$ cat src/rtl/fetch_stage.sv
// Purpose : RV32I instruction-fetch stage; owns the PC, feeds the ROM, fills IF/ID.
// Latency : 1 cycle from pc_o to the IF/ID outputs (ROM is combinational).
// Backpr. : stall_i freezes PC, IF/ID and counter; redirect_i overrides stall.
//
// Optional feature macro: FETCH_JAL_PREDECODE_EN
//   defined   -> jal is predecoded at fetch and followed immediately
//                (ifid_pred_taken_o marks the entry so EX skips its redirect)
//   undefined -> no predecode; ifid_pred_taken_o is always 0
//
// Ports:
//   clk, rst_n         clock (rising edge) / async active-low reset
//   stall_i            hold PC and IF/ID (load-use hazard)
//   redirect_i         control-flow change from EX; flushes IF/ID
//   redirect_pc_i      redirect target (low two bits ignored)
//   pc_o               current PC to the instruction ROM
//   instr_i            ROM word for pc_o, valid in the same cycle
//   ifid_valid_o       IF/ID holds a real instruction
//   ifid_pc_o          PC of the IF/ID instruction
//   ifid_pc4_o         ifid_pc_o + 4 (link value)
//   ifid_instr_o       IF/ID instruction word
//   ifid_pred_taken_o  fetch already followed a predicted jal
//   halted_o           fetch FSM is in HALT
//   fetch_count_o      count of valid entries loaded into IF/ID
module fetch_stage #(
   parameter logic [31:0] RESET_PC     = 32'h0000_0000,
   parameter logic [31:0] NOP_INSTR    = 32'h0000_0013,
   parameter bit          HALT_ON_ZERO = 1'b1
) (
   input  logic        clk,
   input  logic        rst_n,
   input  logic        stall_i,
   input  logic        redirect_i,
   input  logic [31:0] redirect_pc_i,
   output logic [31:0] pc_o,
   input  logic [31:0] instr_i,
   output logic        ifid_valid_o,
   output logic [31:0] ifid_pc_o,
   output logic [31:0] ifid_pc4_o,
   output logic [31:0] ifid_instr_o,
   output logic        ifid_pred_taken_o,
   output logic        halted_o,
   output logic [31:0] fetch_count_o
);

   typedef enum logic [0:0] {
      ST_RUN  = 1'b0,
      ST_HALT = 1'b1
   } state_t;

   state_t      state;
   logic [31:0] pc;
   logic [31:0] pc_seq;
   logic [31:0] redirect_target;
   logic        zero_halt;
   logic        jal_take;
   logic [31:0] jal_target;
   logic [31:0] pc_next_fetch;

   // Sequential successor; 32-bit add wraps 0xFFFFFFFC to 0 naturally.
   assign pc_seq = pc + 32'd4;

   // PC is kept word aligned at all times.
   assign redirect_target = {redirect_pc_i[31:2], 2'b00};

   // All-zero word marks the end of the ROM image.
   assign zero_halt = HALT_ON_ZERO && (instr_i == 32'h0000_0000);

`ifdef FETCH_JAL_PREDECODE_EN
   logic [31:0] j_imm;

   // J-type immediate: imm[20|10:1|11|19:12], bit 0 implicitly zero.
   assign j_imm      = {{12{instr_i[31]}}, instr_i[19:12], instr_i[20],
                        instr_i[30:21], 1'b0};
   assign jal_take   = (instr_i[6:0] == 7'b1101111);
   // A half-word-aligned target is not reachable without the C extension;
   // masking keeps the PC invariant and leaves the fault to later stages.
   assign jal_target = (pc + j_imm) & 32'hFFFF_FFFC;
`else
   assign jal_take   = 1'b0;
   assign jal_target = pc_seq;
`endif

   assign pc_next_fetch = jal_take ? jal_target : pc_seq;

   always_ff @(posedge clk or negedge rst_n) begin
      if (!rst_n) begin
         state             <= ST_RUN;
         pc                <= RESET_PC;
         ifid_valid_o      <= 1'b0;
         ifid_pc_o         <= 32'h0000_0000;
         ifid_pc4_o        <= 32'h0000_0000;
         ifid_instr_o      <= NOP_INSTR;
         ifid_pred_taken_o <= 1'b0;
         halted_o          <= 1'b0;
         fetch_count_o     <= 32'h0000_0000;
      end else begin
         case (state)
            ST_RUN: begin
               if (redirect_i) begin
                  // Flush: the word fetched this cycle is on the wrong path.
                  // Bubble PC fields are left as they were; only valid gates use.
                  pc                <= redirect_target;
                  ifid_valid_o      <= 1'b0;
                  ifid_instr_o      <= NOP_INSTR;
                  ifid_pred_taken_o <= 1'b0;
               end else if (stall_i) begin
                  // Hold everything.
                  pc <= pc;
               end else if (zero_halt) begin
                  ifid_valid_o      <= 1'b0;
                  ifid_instr_o      <= NOP_INSTR;
                  ifid_pred_taken_o <= 1'b0;
                  halted_o          <= 1'b1;
                  state             <= ST_HALT;
               end else begin
                  pc                <= pc_next_fetch;
                  ifid_valid_o      <= 1'b1;
                  ifid_pc_o         <= pc;
                  ifid_pc4_o        <= pc_seq;
                  ifid_instr_o      <= instr_i;
                  ifid_pred_taken_o <= jal_take;
                  fetch_count_o     <= fetch_count_o + 32'd1;
               end
            end

            ST_HALT: begin
               // Stall is meaningless here; only a redirect restarts fetch.
               if (redirect_i) begin
                  pc       <= redirect_target;
                  halted_o <= 1'b0;
                  state    <= ST_RUN;
               end
            end

            default: begin
               state <= ST_RUN;
            end
         endcase
      end
   end

   assign pc_o = pc;

endmodule

$ cat config.mk
export PLATFORM = asap7
export DESIGN_NAME = fetch_stage
export DESIGN_NICKNAME = d
export VERILOG_FILES = /design/src/rtl/fetch_stage.sv
export SDC_FILE = /design/constraint.sdc
export NUM_CORES = 1
export LEC_CHECK = 0
export BUFFER_PORTS_ARGS = -buffer_cell BUFx2_ASAP7_75t_R
export CAP_MARGIN = 20
export CORE_MARGIN = 2
export CORE_UTILIZATION = 56
export CORNER = WC
export CTS_CLUSTER_DIAMETER = 15
export DETAILED_ROUTE_END_ITERATION = 7
export PLACE_DENSITY = 0.87
export SYNTH_ARGS = -nofsm -noshare
export SYNTH_HDL_FRONTEND = slang
export SYNTH_SLANG_ARGS = --single-unit
$ cat constraint.sdc
# times in ps, capacitances in fF
create_clock -name clk -period 548 [get_ports clk]
set_clock_uncertainty 10 [all_clocks]
set_input_delay 27.4 -clock clk [delete_from_list [all_inputs] [get_ports clk]]
set_output_delay 27.4 -clock clk [all_outputs]
set_load 1 [all_outputs]
==> results of run 1 <==
[timing repair]
action                                  in CTS  in global routing
hold buffers                               163                  2
setup buffers                                0                  0
endpoints found under the setup margin       0                  1
hold endpoints to repair                   147                  2
[metal layers]
metal	wire length (um)	vias up	GRT usage [%]	share of wire (%)
M1	-	4015	-	-
M2	1046	6053	24.63	28
M3	1888	1177	25.67	50
M4	684	164	6.127	18
M5	142	0	2.827	3.8
M6	0	0	0	0
M7	0	-	0	0
[worst max-delay path, cell delays in order, from the launching register on]
cell	delay, ps
DFFASRHQNx1	96
OR5x1	94
BUFx2	43
OR4x1	81
BUFx2	52
OA21x2	41
AOI22x1	20
BUFx2	35
AOI21x1	13
BUFx2	41
[metrics by stage]
step / hold WS, ps / TNS, ps / instance area (um2)
detailed placement: 55.06 / 0 / 151.5
global route: 1.961 / -1.261 / 168.8
CTS: 0.9348 / 0 / 168.6
floorplan: -25.44 / 0 / 135.3
global placement: 53.62 / 0 / 151.5
finish: 4.324 / 0 / 168.8
[sequential cells by signal, summed over array words and instances (netlist names)]
register	cells
ifid_pc_o	30
ifid_valid_o	1
halted_o	1
ifid_instr_o	32
state	1
ifid_pc4_o	30
fetch_count_o	32
pc_o	30
[area by class of cell]
class,instances,area share [%]
Timing Repair Buffer,442,19.37
Inverter,162,4.207
Sequential cell,157,35.26
Clock inverter,11,0.7342
Tie cell,164,4.250
Tap cell,110,1.900
Clock buffer,21,2.289
Multi-Input combinational cell,499,31.99
[where the power goes]
part	total, mW	switching, mW	internal (mW)
clock	0.230	0.109	0.122
sequential	0.284	0.0215	0.263
combinational	0.233	0.117	0.115
[final timing paths]
check,to,slack [ps],cells after the start
min in group clk,ifid_instr_o[5]$_DFFE_PN0P_,7,5
worst max-delay path,pc_o[15]$_DFFE_PN0P_,11,9
worst max register to register,pc_o[15]$_DFFE_PN0P_,11,9
max in group asynchronous,ifid_instr_o[1]$_DFFE_PN1P_,409,5
worst min register to register,ifid_pc4_o[24]$_DFFE_PN0P_,73,1
worst min-delay path,fetch_count_o[2]$_DFFE_PN0P_,4,5
[placed cells by master (no fill, tap or decap), drive strengths merged, types with 14 or more instances in the layout]
cell and count:
XNOR2 35, BUF 463, OR2 20, DFFASRHQN 157
AND3 20, OR3 62, NOR2 22, AND2 14
OR5 19, OAI21 16, OR4 45, OA21 48
OA211 15, TIEHI 157, AO21 53, AND4 20
AO32 32, NAND2 27, INV 172
[kinds of logic after synthesis]
logic type / after synthesis / share of synthesized area, %
buffers and inverters: 263 / 11.39
and+or+nand+nor: 258 / 19.15
AOI/OAI and AO/OA: 206 / 18.48
DFF: 157 / 46.43
xor gates and xnor gates: 35 / 4.481
other: 2 / 0.06824
==> results.tsv, run 1 <==
metric	value	unit
grt total ovfl	0	
Final nets	1511	
placed cell count	1369	
Final HPWL DP	2.623	mm
Tmin final	537.3	ps
routed vias/inst	7.285	
# rows	55	
HP Class	primary input to async pin	
Multi-input gate area	54.00	um2
kind of critical path	flip-flop to flip-flop	
Antenna Nets Post-Route	0	
main area contributors after synthesis	DFFASRHQNx1, INVx1, BUFx2	
insertion delay to the later sink of the worst-skew pair	126	ps
H-tree depth	4	
CP Launch Point	pc_o[6]$_DFFE_PN0P_	
Slew Viols, Final	0	
status	complete, no violations	
Synth Flop Type	DFFASRHQNx1	
worst slew pin tran	237.8	ps
Synth async-reset ratio	100.0	%
initial drt markers	410	
Detailed Route WL	3.761	mm
RR Startpoint	pc_o[6]$_DFFE_PN0P_	
Synth Area per Inst	0.1392	um2
share of post-route cells with drive strength above 1	42.45	%
crit-path max FO	5	
fill cell count	1030	
post-synth top area share	46.43	%
Post-Syn Instances	921	
GPL Wtd Cong	0.6084	
die extent in y	19.13	um
Synth Register Bits	157	
Critical Path AT	641	ps
most frequent cell after synthesis	INVx1	
final setup violating endpoints	0	
Clock transition at path regs	27	ps
CP Capture Type	flip-flop	
crit share post-route	98.04	%
top cells by count, synth	INVx1, DFFASRHQNx1, BUFx2	
Final WS setup	10.73	ps
Power Density	4431	mW/mm2
Root Buffer	BUFx4	
FF+latch area	59.52	um2
total CTS buffers	17	
Wirelength per Cell	2.402	um
Die X	19.13	um
YS warnings	1	
1st-pass router iterations	6	
Clock Sinks	157	
Slew headroom	25.69	%
P&R area growth vs syn	31.68	%
Pleak	1624	nW
CTS tree	done	
# diodes	0	
Tot GR Track Use	12.14	%
Cell Area, Synth	128.2	um2
final core occ	75.44	%
largest net degree at the start of global routing	86	
Critical Path RT	652	ps
first-pass GRT wire length	5.734	mm
Achievable Freq	1.861	GHz
Die Area	365.9	um2
total of max-cap violations	0	
worst vdd ir	2.596	mV
number of global-route vias before repair	10457	
Synth area leader	DFFASRHQNx1	
Vias	11409	
Starting Density	57.30	%
port buffer count	221	
distinct cell type count after synthesis	37	
Worst setup SP type	flip-flop	
Residual DRC	0	
num ports	231	
fin cells	1566	
core area	223.7	um2
post-placement setup slack	37.03	ps
Tot Pwr	748.0	uW
sequential area share after synthesis	46.43	%
clk buf depth	2	
endpoints failing hold	0	
(Power assumes the default switching activity.)
==> run 2: changes to the inputs <==
CORE_MARGIN = 1.2   (was 2)
MAX_ROUTING_LAYER = M5   (was not set)
==> run 2 against run 1 <==
Highest routed layer unchanged. Hold slack better by 1.9 ps. Cell count stayed put. Global-route usage is 6.6 points higher. Count of clock-buffer cells in the layout is 1 higher. Wire length is 3.2% lower. First-iteration DRC count is 1.2% higher. Critical endpoint unchanged. Register-to-register slack hardly changed. Sequential cell count stayed put.
==> results.tsv, run 2 (synthesis gave the netlist of run 1 again) <==
metric	value	unit
Achievable Freq	1.861	GHz
post-placement setup slack	40.61	ps
Critical Path AT	618	ps
initial drt markers	415	
Top Metal Used	M5	
core area	223.7	um2
Wirelength per Cell	2.326	um
wire length on M2	1.049	mm
die extent in y	17.53	um
most common cell after layout, fill and taps aside	BUFx2	
fin cells	1566	
Starting Density	57.30	%
Antenna Nets Post-Route	0	
share of post-route cells with drive strength above 1	42.38	%
grt total ovfl	0	
FF+latch area	59.52	um2
M4 wire length	574	um
Register-to-Register Path Depth	8	
Final HPWL DP	2.504	mm
Clock transition at path regs	25	ps
Clock Sinks	157	
Tot GR Track Use	18.70	%
worst slew pin tran	207.6	ps
Setup TNS	0	ps
Final nets	1513	
setup bufs post-CTS	0	
crit share post-route	98.05	%
Critical Path RT	628	ps
Multi-input gate area	53.99	um2
Vias	11447	
num ports	231	
Hold-fix buffers, CTS	165	
clk buf depth	2	
Die X	17.53	um
FF-to-FF setup slack	11	ps
fill cell count	1056	
unrepaired setup endpoints after global routing	no	
Tot Pwr	749.4	uW
worst vdd ir	2.003	mV
HP Class	primary input to flip-flop	
total of max-cap violations	0	
P&R area growth vs syn	31.76	%
# diodes	0	
largest net degree at the start of global routing	69	
final std cell area, no fill	168.9	um2
most frequent cells in the layout	BUFx2, INVx1, DFFASRHQNx1, TIEHIx1, OR3x1	
GPL Wtd Cong	0.6716	
DR WL M3	1.876	mm
placed cell count	1370	
endpoints failing hold	0	
Residual DRC	0	
Power Density	4437	mW/mm2
kind of critical path	flip-flop to flip-flop	
1st-pass router iterations	6	
CP cell instances	OR5x1 > OR4x1 > BUFx3 > NAND2x1 > AOI22x1 > BUFx2 > AOI21x1 > BUFx2	
Root Buffer	BUFx4	
routed vias/inst	7.310	
final core occ	75.49	%
Slew headroom	35.13	%
# rows	55	
port buffer count	221	
total CTS buffers	17	
Area after DPL	151.8	um2
Die Area	307.3	um2
CTS tree	done	
Detailed Route WL	3.642	mm
Worst setup SP type	flip-flop	
CP Capture Type	flip-flop	
Pleak	1634	nW
crit-path max FO	9	
number of global-route vias before repair	10522	
Largest regs	fetch_count_o: 32 flops, ifid_instr_o: 32 flops	
hold_ws	6.266	ps
status	complete, no violations	
Max stage delay on crit path	101	ps
Hold Path Stages	5	
Final WS setup	10.67	ps
first-pass GRT wire length	5.618	mm
Tmin final	537.3	ps
final setup violating endpoints	0	
H-tree depth	4	
CP dominant cell by count	BUFx2	
Slew Viols, Final	0	
insertion delay to the later sink of the worst-skew pair	125	ps
slowest cell on the critical path	OR4x1	
==> run 2: critical path, delay by kind of cell (launching register included) <==
kind | cells | cell delay [ps]
AO/OA/AOI/OAI | 2 | 40
AND/OR/NAND/NOR | 3 | 221
buffers and inverters | 3 | 133
flip-flops | 1 | 97
==> run 2: layout make-up <==
type	instances	share of cell area [%]
sequential	157	35.24
multi-input combinational	499	31.97
timing repair buffer	444	19.54
tie	164	4.247
inverter	162	4.204
clock buffer	22	2.503
tap	110	1.899
clock inverter	8	0.4057
==> run 2: per-layer routing <==
layer	track usage, %	vias to the layer above
M3	30.95	1282
M1	-	4018
M4	4.720	160
M5	3.460	0
M2	30.80	5987
M6	-	0
M7	-	-
==> run 2: worst paths after layout <==
path                                             from                      endpoint
setup / recovery                  pc_o[6]$_DFFE_PN0P_          pc_o[15]$_DFFE_PN0P_
hold / removal                            instr_i[21]  ifid_instr_o[21]$_DFFE_PN0P_
setup reg to reg                  pc_o[6]$_DFFE_PN0P_          pc_o[15]$_DFFE_PN0P_
hold reg to reg            ifid_pc4_o[24]$_DFFE_PN0P_    ifid_pc4_o[24]$_DFFE_PN0P_
max in group asynchronous                       rst_n   ifid_instr_o[4]$_DFFE_PN1P_
min in group asynchronous                       rst_n      ifid_pc_o[5]$_DFFE_PN0P_
==> run 2: power breakdown <==
part           internal (mW)  switching, mW
combinational          0.115          0.115
sequential             0.263         0.0218
clock                  0.130          0.103
==> run 3: changes to the inputs <==
ABC_AREA = 1   (was not set)
CORE_UTILIZATION = 57   (was 56)
==> run 3 against run 2 <==
The run now ends with negative hold slack unresolved. Wire length fell by 4.5%. Non-clock buffer count down 8. Via count is 1.8% lower. Utilization down 0.67 points. Synthesized cell count up 18%. First-iteration DRC count shrank 43%. Cell count up 11%. Sequential power fell by 4%. Count of clock-buffer cells in the layout fell by 4. Die area up 8.5%.
==> results.tsv, run 3 <==
metric	value	unit
setup bufs post-CTS	0	
kind of critical path	flip-flop to flip-flop	
Critical Path RT	626	ps
hold_ws	-6.321	ps
Multi-input gate area	67.84	um2
top cells by count, synth	INVx1, NOR2x1, DFFASRHQNx1	
H-tree depth	4	
Final HPWL DP	2.423	mm
most common cell after layout, fill and taps aside	BUFx2	
DR WL M3	1.754	mm
Synth Area per Inst	0.1320	um2
Largest regs	fetch_count_o: 32 flops, ifid_instr_o: 32 flops	
CP Capture Type	flip-flop	
total CTS buffers	17	
Residual DRC	0	
Root Buffer	BUFx4	
Pleak	1803	nW
Starting Density	58.07	%
Final WS setup	33.88	ps
die extent in y	18.26	um
initial drt markers	236	
Worst setup SP type	flip-flop	
Antenna Nets Post-Route	0	
Die Area	333.4	um2
sequential area share after synthesis	41.51	%
Area after DPL	164.6	um2
clk buf depth	2	
core area	246.9	um2
YS warnings	1	
crit-path max FO	41	
number of global-route vias before repair	10641	
Slew headroom	16.81	%
FF-to-FF setup slack	34	ps
P&R area growth vs syn	28.86	%
failing checks	negative hold slack	
post-placement setup slack	75.00	ps
crit share post-route	93.82	%
M4 wire length	430	um
endpoints failing hold	2	
port buffer count	221	
# rows	58	
share of post-route cells with drive strength above 1	35.63	%
insertion delay to the later sink of the worst-skew pair	127	ps
final setup violating endpoints	0	
fill cell count	1162	
unrepaired setup endpoints after global routing	no	
status	finished with violations	
routed vias/inst	6.443	
placed cell count	1521	
distinct cell type count after synthesis	34	
first-pass GRT wire length	5.502	mm
GPL Wtd Cong	0.6263	
Achievable Freq	1.945	GHz
Power Density	3997	mW/mm2
largest net degree at the start of global routing	86	
most frequent cells in the layout	BUFx2, INVx1, NOR2x1	
Post-Syn Instances	1086	
Clock transition at path regs	27	ps
Setup TNS	0	ps
Tot Pwr	738.5	uW
fin cells	1744	
Register-to-Register Path Depth	8	
post-synth top area share	41.51	%
Vias	11236	
final core occ	74.82	%
worst vdd ir	2.846	mV
Detailed Route WL	3.477	mm
Hold-fix buffers, CTS	188	
total of max-cap violations	0	
Tmin final	514.1	ps
Wirelength per Cell	1.994	um
final std cell area, no fill	184.8	um2
grt total ovfl	0	
num ports	231	
1st-pass router iterations	4	
Die X	18.26	um
FF-to-FF End	pc_o[6]$_DFFE_PN0P_	
FF+latch area	59.52	um2
CTS tree	done	
Slew Viols, Final	0	
RR Startpoint	state$_DFF_PN0_	
Synth async-reset ratio	100.0	%
Synth area leader	DFFASRHQNx1	
Top Metal Used	M5	
HP Class	primary input to async pin	
Synth Flop Type	DFFASRHQNx1	
Critical Path AT	593	ps
Tot GR Track Use	16.38	%
Clock Sinks	157	
worst slew pin tran	266.2	ps
main area contributors after synthesis	DFFASRHQNx1, NOR2x1, NAND2x1	
# diodes	0	
Final nets	1683	
most frequent cell after synthesis	INVx1	
Synth Register Bits	157	
wire length on M2	1.167	mm
Cell Area, Synth	143.4	um2
-- run 3: changes by cell type after synthesis, moves of 30 or more --
cell / before / now
OAI21x1: 16 / 76
OR4x1: 45 / 0
NAND3x1: 1 / 31
NAND2x1: 27 / 130
NOR2x1: 22 / 161
OR3x1: 62 / 0
XOR2x2: 0 / 36
BUFx2: 91 / 57
OA21x2: 48 / 5
-- run 3: final cells by class --
class                   instances  share of cell area, %
well taps                     116                  1.831
flip-flops and latches        157                  32.21
multi-input cells             654                  36.72
clock inverters                14                  1.405
inverters                     185                  4.498
clock buffers                  18                  1.918
repair buffers                436                  17.53
tie cells                     164                  3.883
-- run 3: worst max-delay path by stage --
stage                   startpoint                         end  slack, ps  cells past startpoint
6_report           state$_DFF_PN0_         pc_o[6]$_DFFE_PN0P_         34                      8
5_1_grt            state$_DFF_PN0_         pc_o[6]$_DFFE_PN0P_         21                      8
4_1_cts            state$_DFF_PN0_         pc_o[6]$_DFFE_PN0P_         56                      8
3_5_place_dp   pc_o[3]$_DFFE_PN0P_  ifid_pc4_o[24]$_DFFE_PN0P_         75                      8
3_3_place_gp       state$_DFF_PN0_         pc_o[8]$_DFFE_PN0P_         80                      7
2_1_floorplan  pc_o[3]$_DFFE_PN0P_  ifid_pc4_o[24]$_DFFE_PN0P_        110                      8
-- run 3: logic make-up (layout without fill, tap and decap cells) --
family / after synthesis / in the layout / synth area share [%]
xor+xnor: 39 / 39 / 4.383
flops: 157 / 157 / 41.51
compound gates: 222 / 222 / 16.55
simple gates: 393 / 393 / 26.38
other cells: 2 / 164 / 0.06101
buf+inv: 273 / 653 / 11.11
-- run 3: power breakdown --
part           internal, mW  total (mW)  leakage, nW  switching (mW)
combinational         0.105       0.225         1350           0.118
sequential            0.244       0.274          351          0.0300
clock                 0.120       0.239         99.5           0.119
total                 0.469       0.738         1800           0.268
-- run 3: worst max-delay path, stage by stage (launching register included) --
cell,delay [ps]
DFFASRHQNx1,105
INVx2,35
NOR2x1,29
BUFx2,135
NOR2x1,49
BUFx2,43
AOI21x1,20
NAND2x1,23
OAI21x1,18
-- run 3: routing by layer --
layer | vias to the layer above | track usage, %
M1 | 4210 | -
M2 | 5967 | 28.20
M3 | 910 | 26.11
M4 | 149 | 3.804
M5 | 0 | 3.269
M6 | 0 | -
M7 | - | -
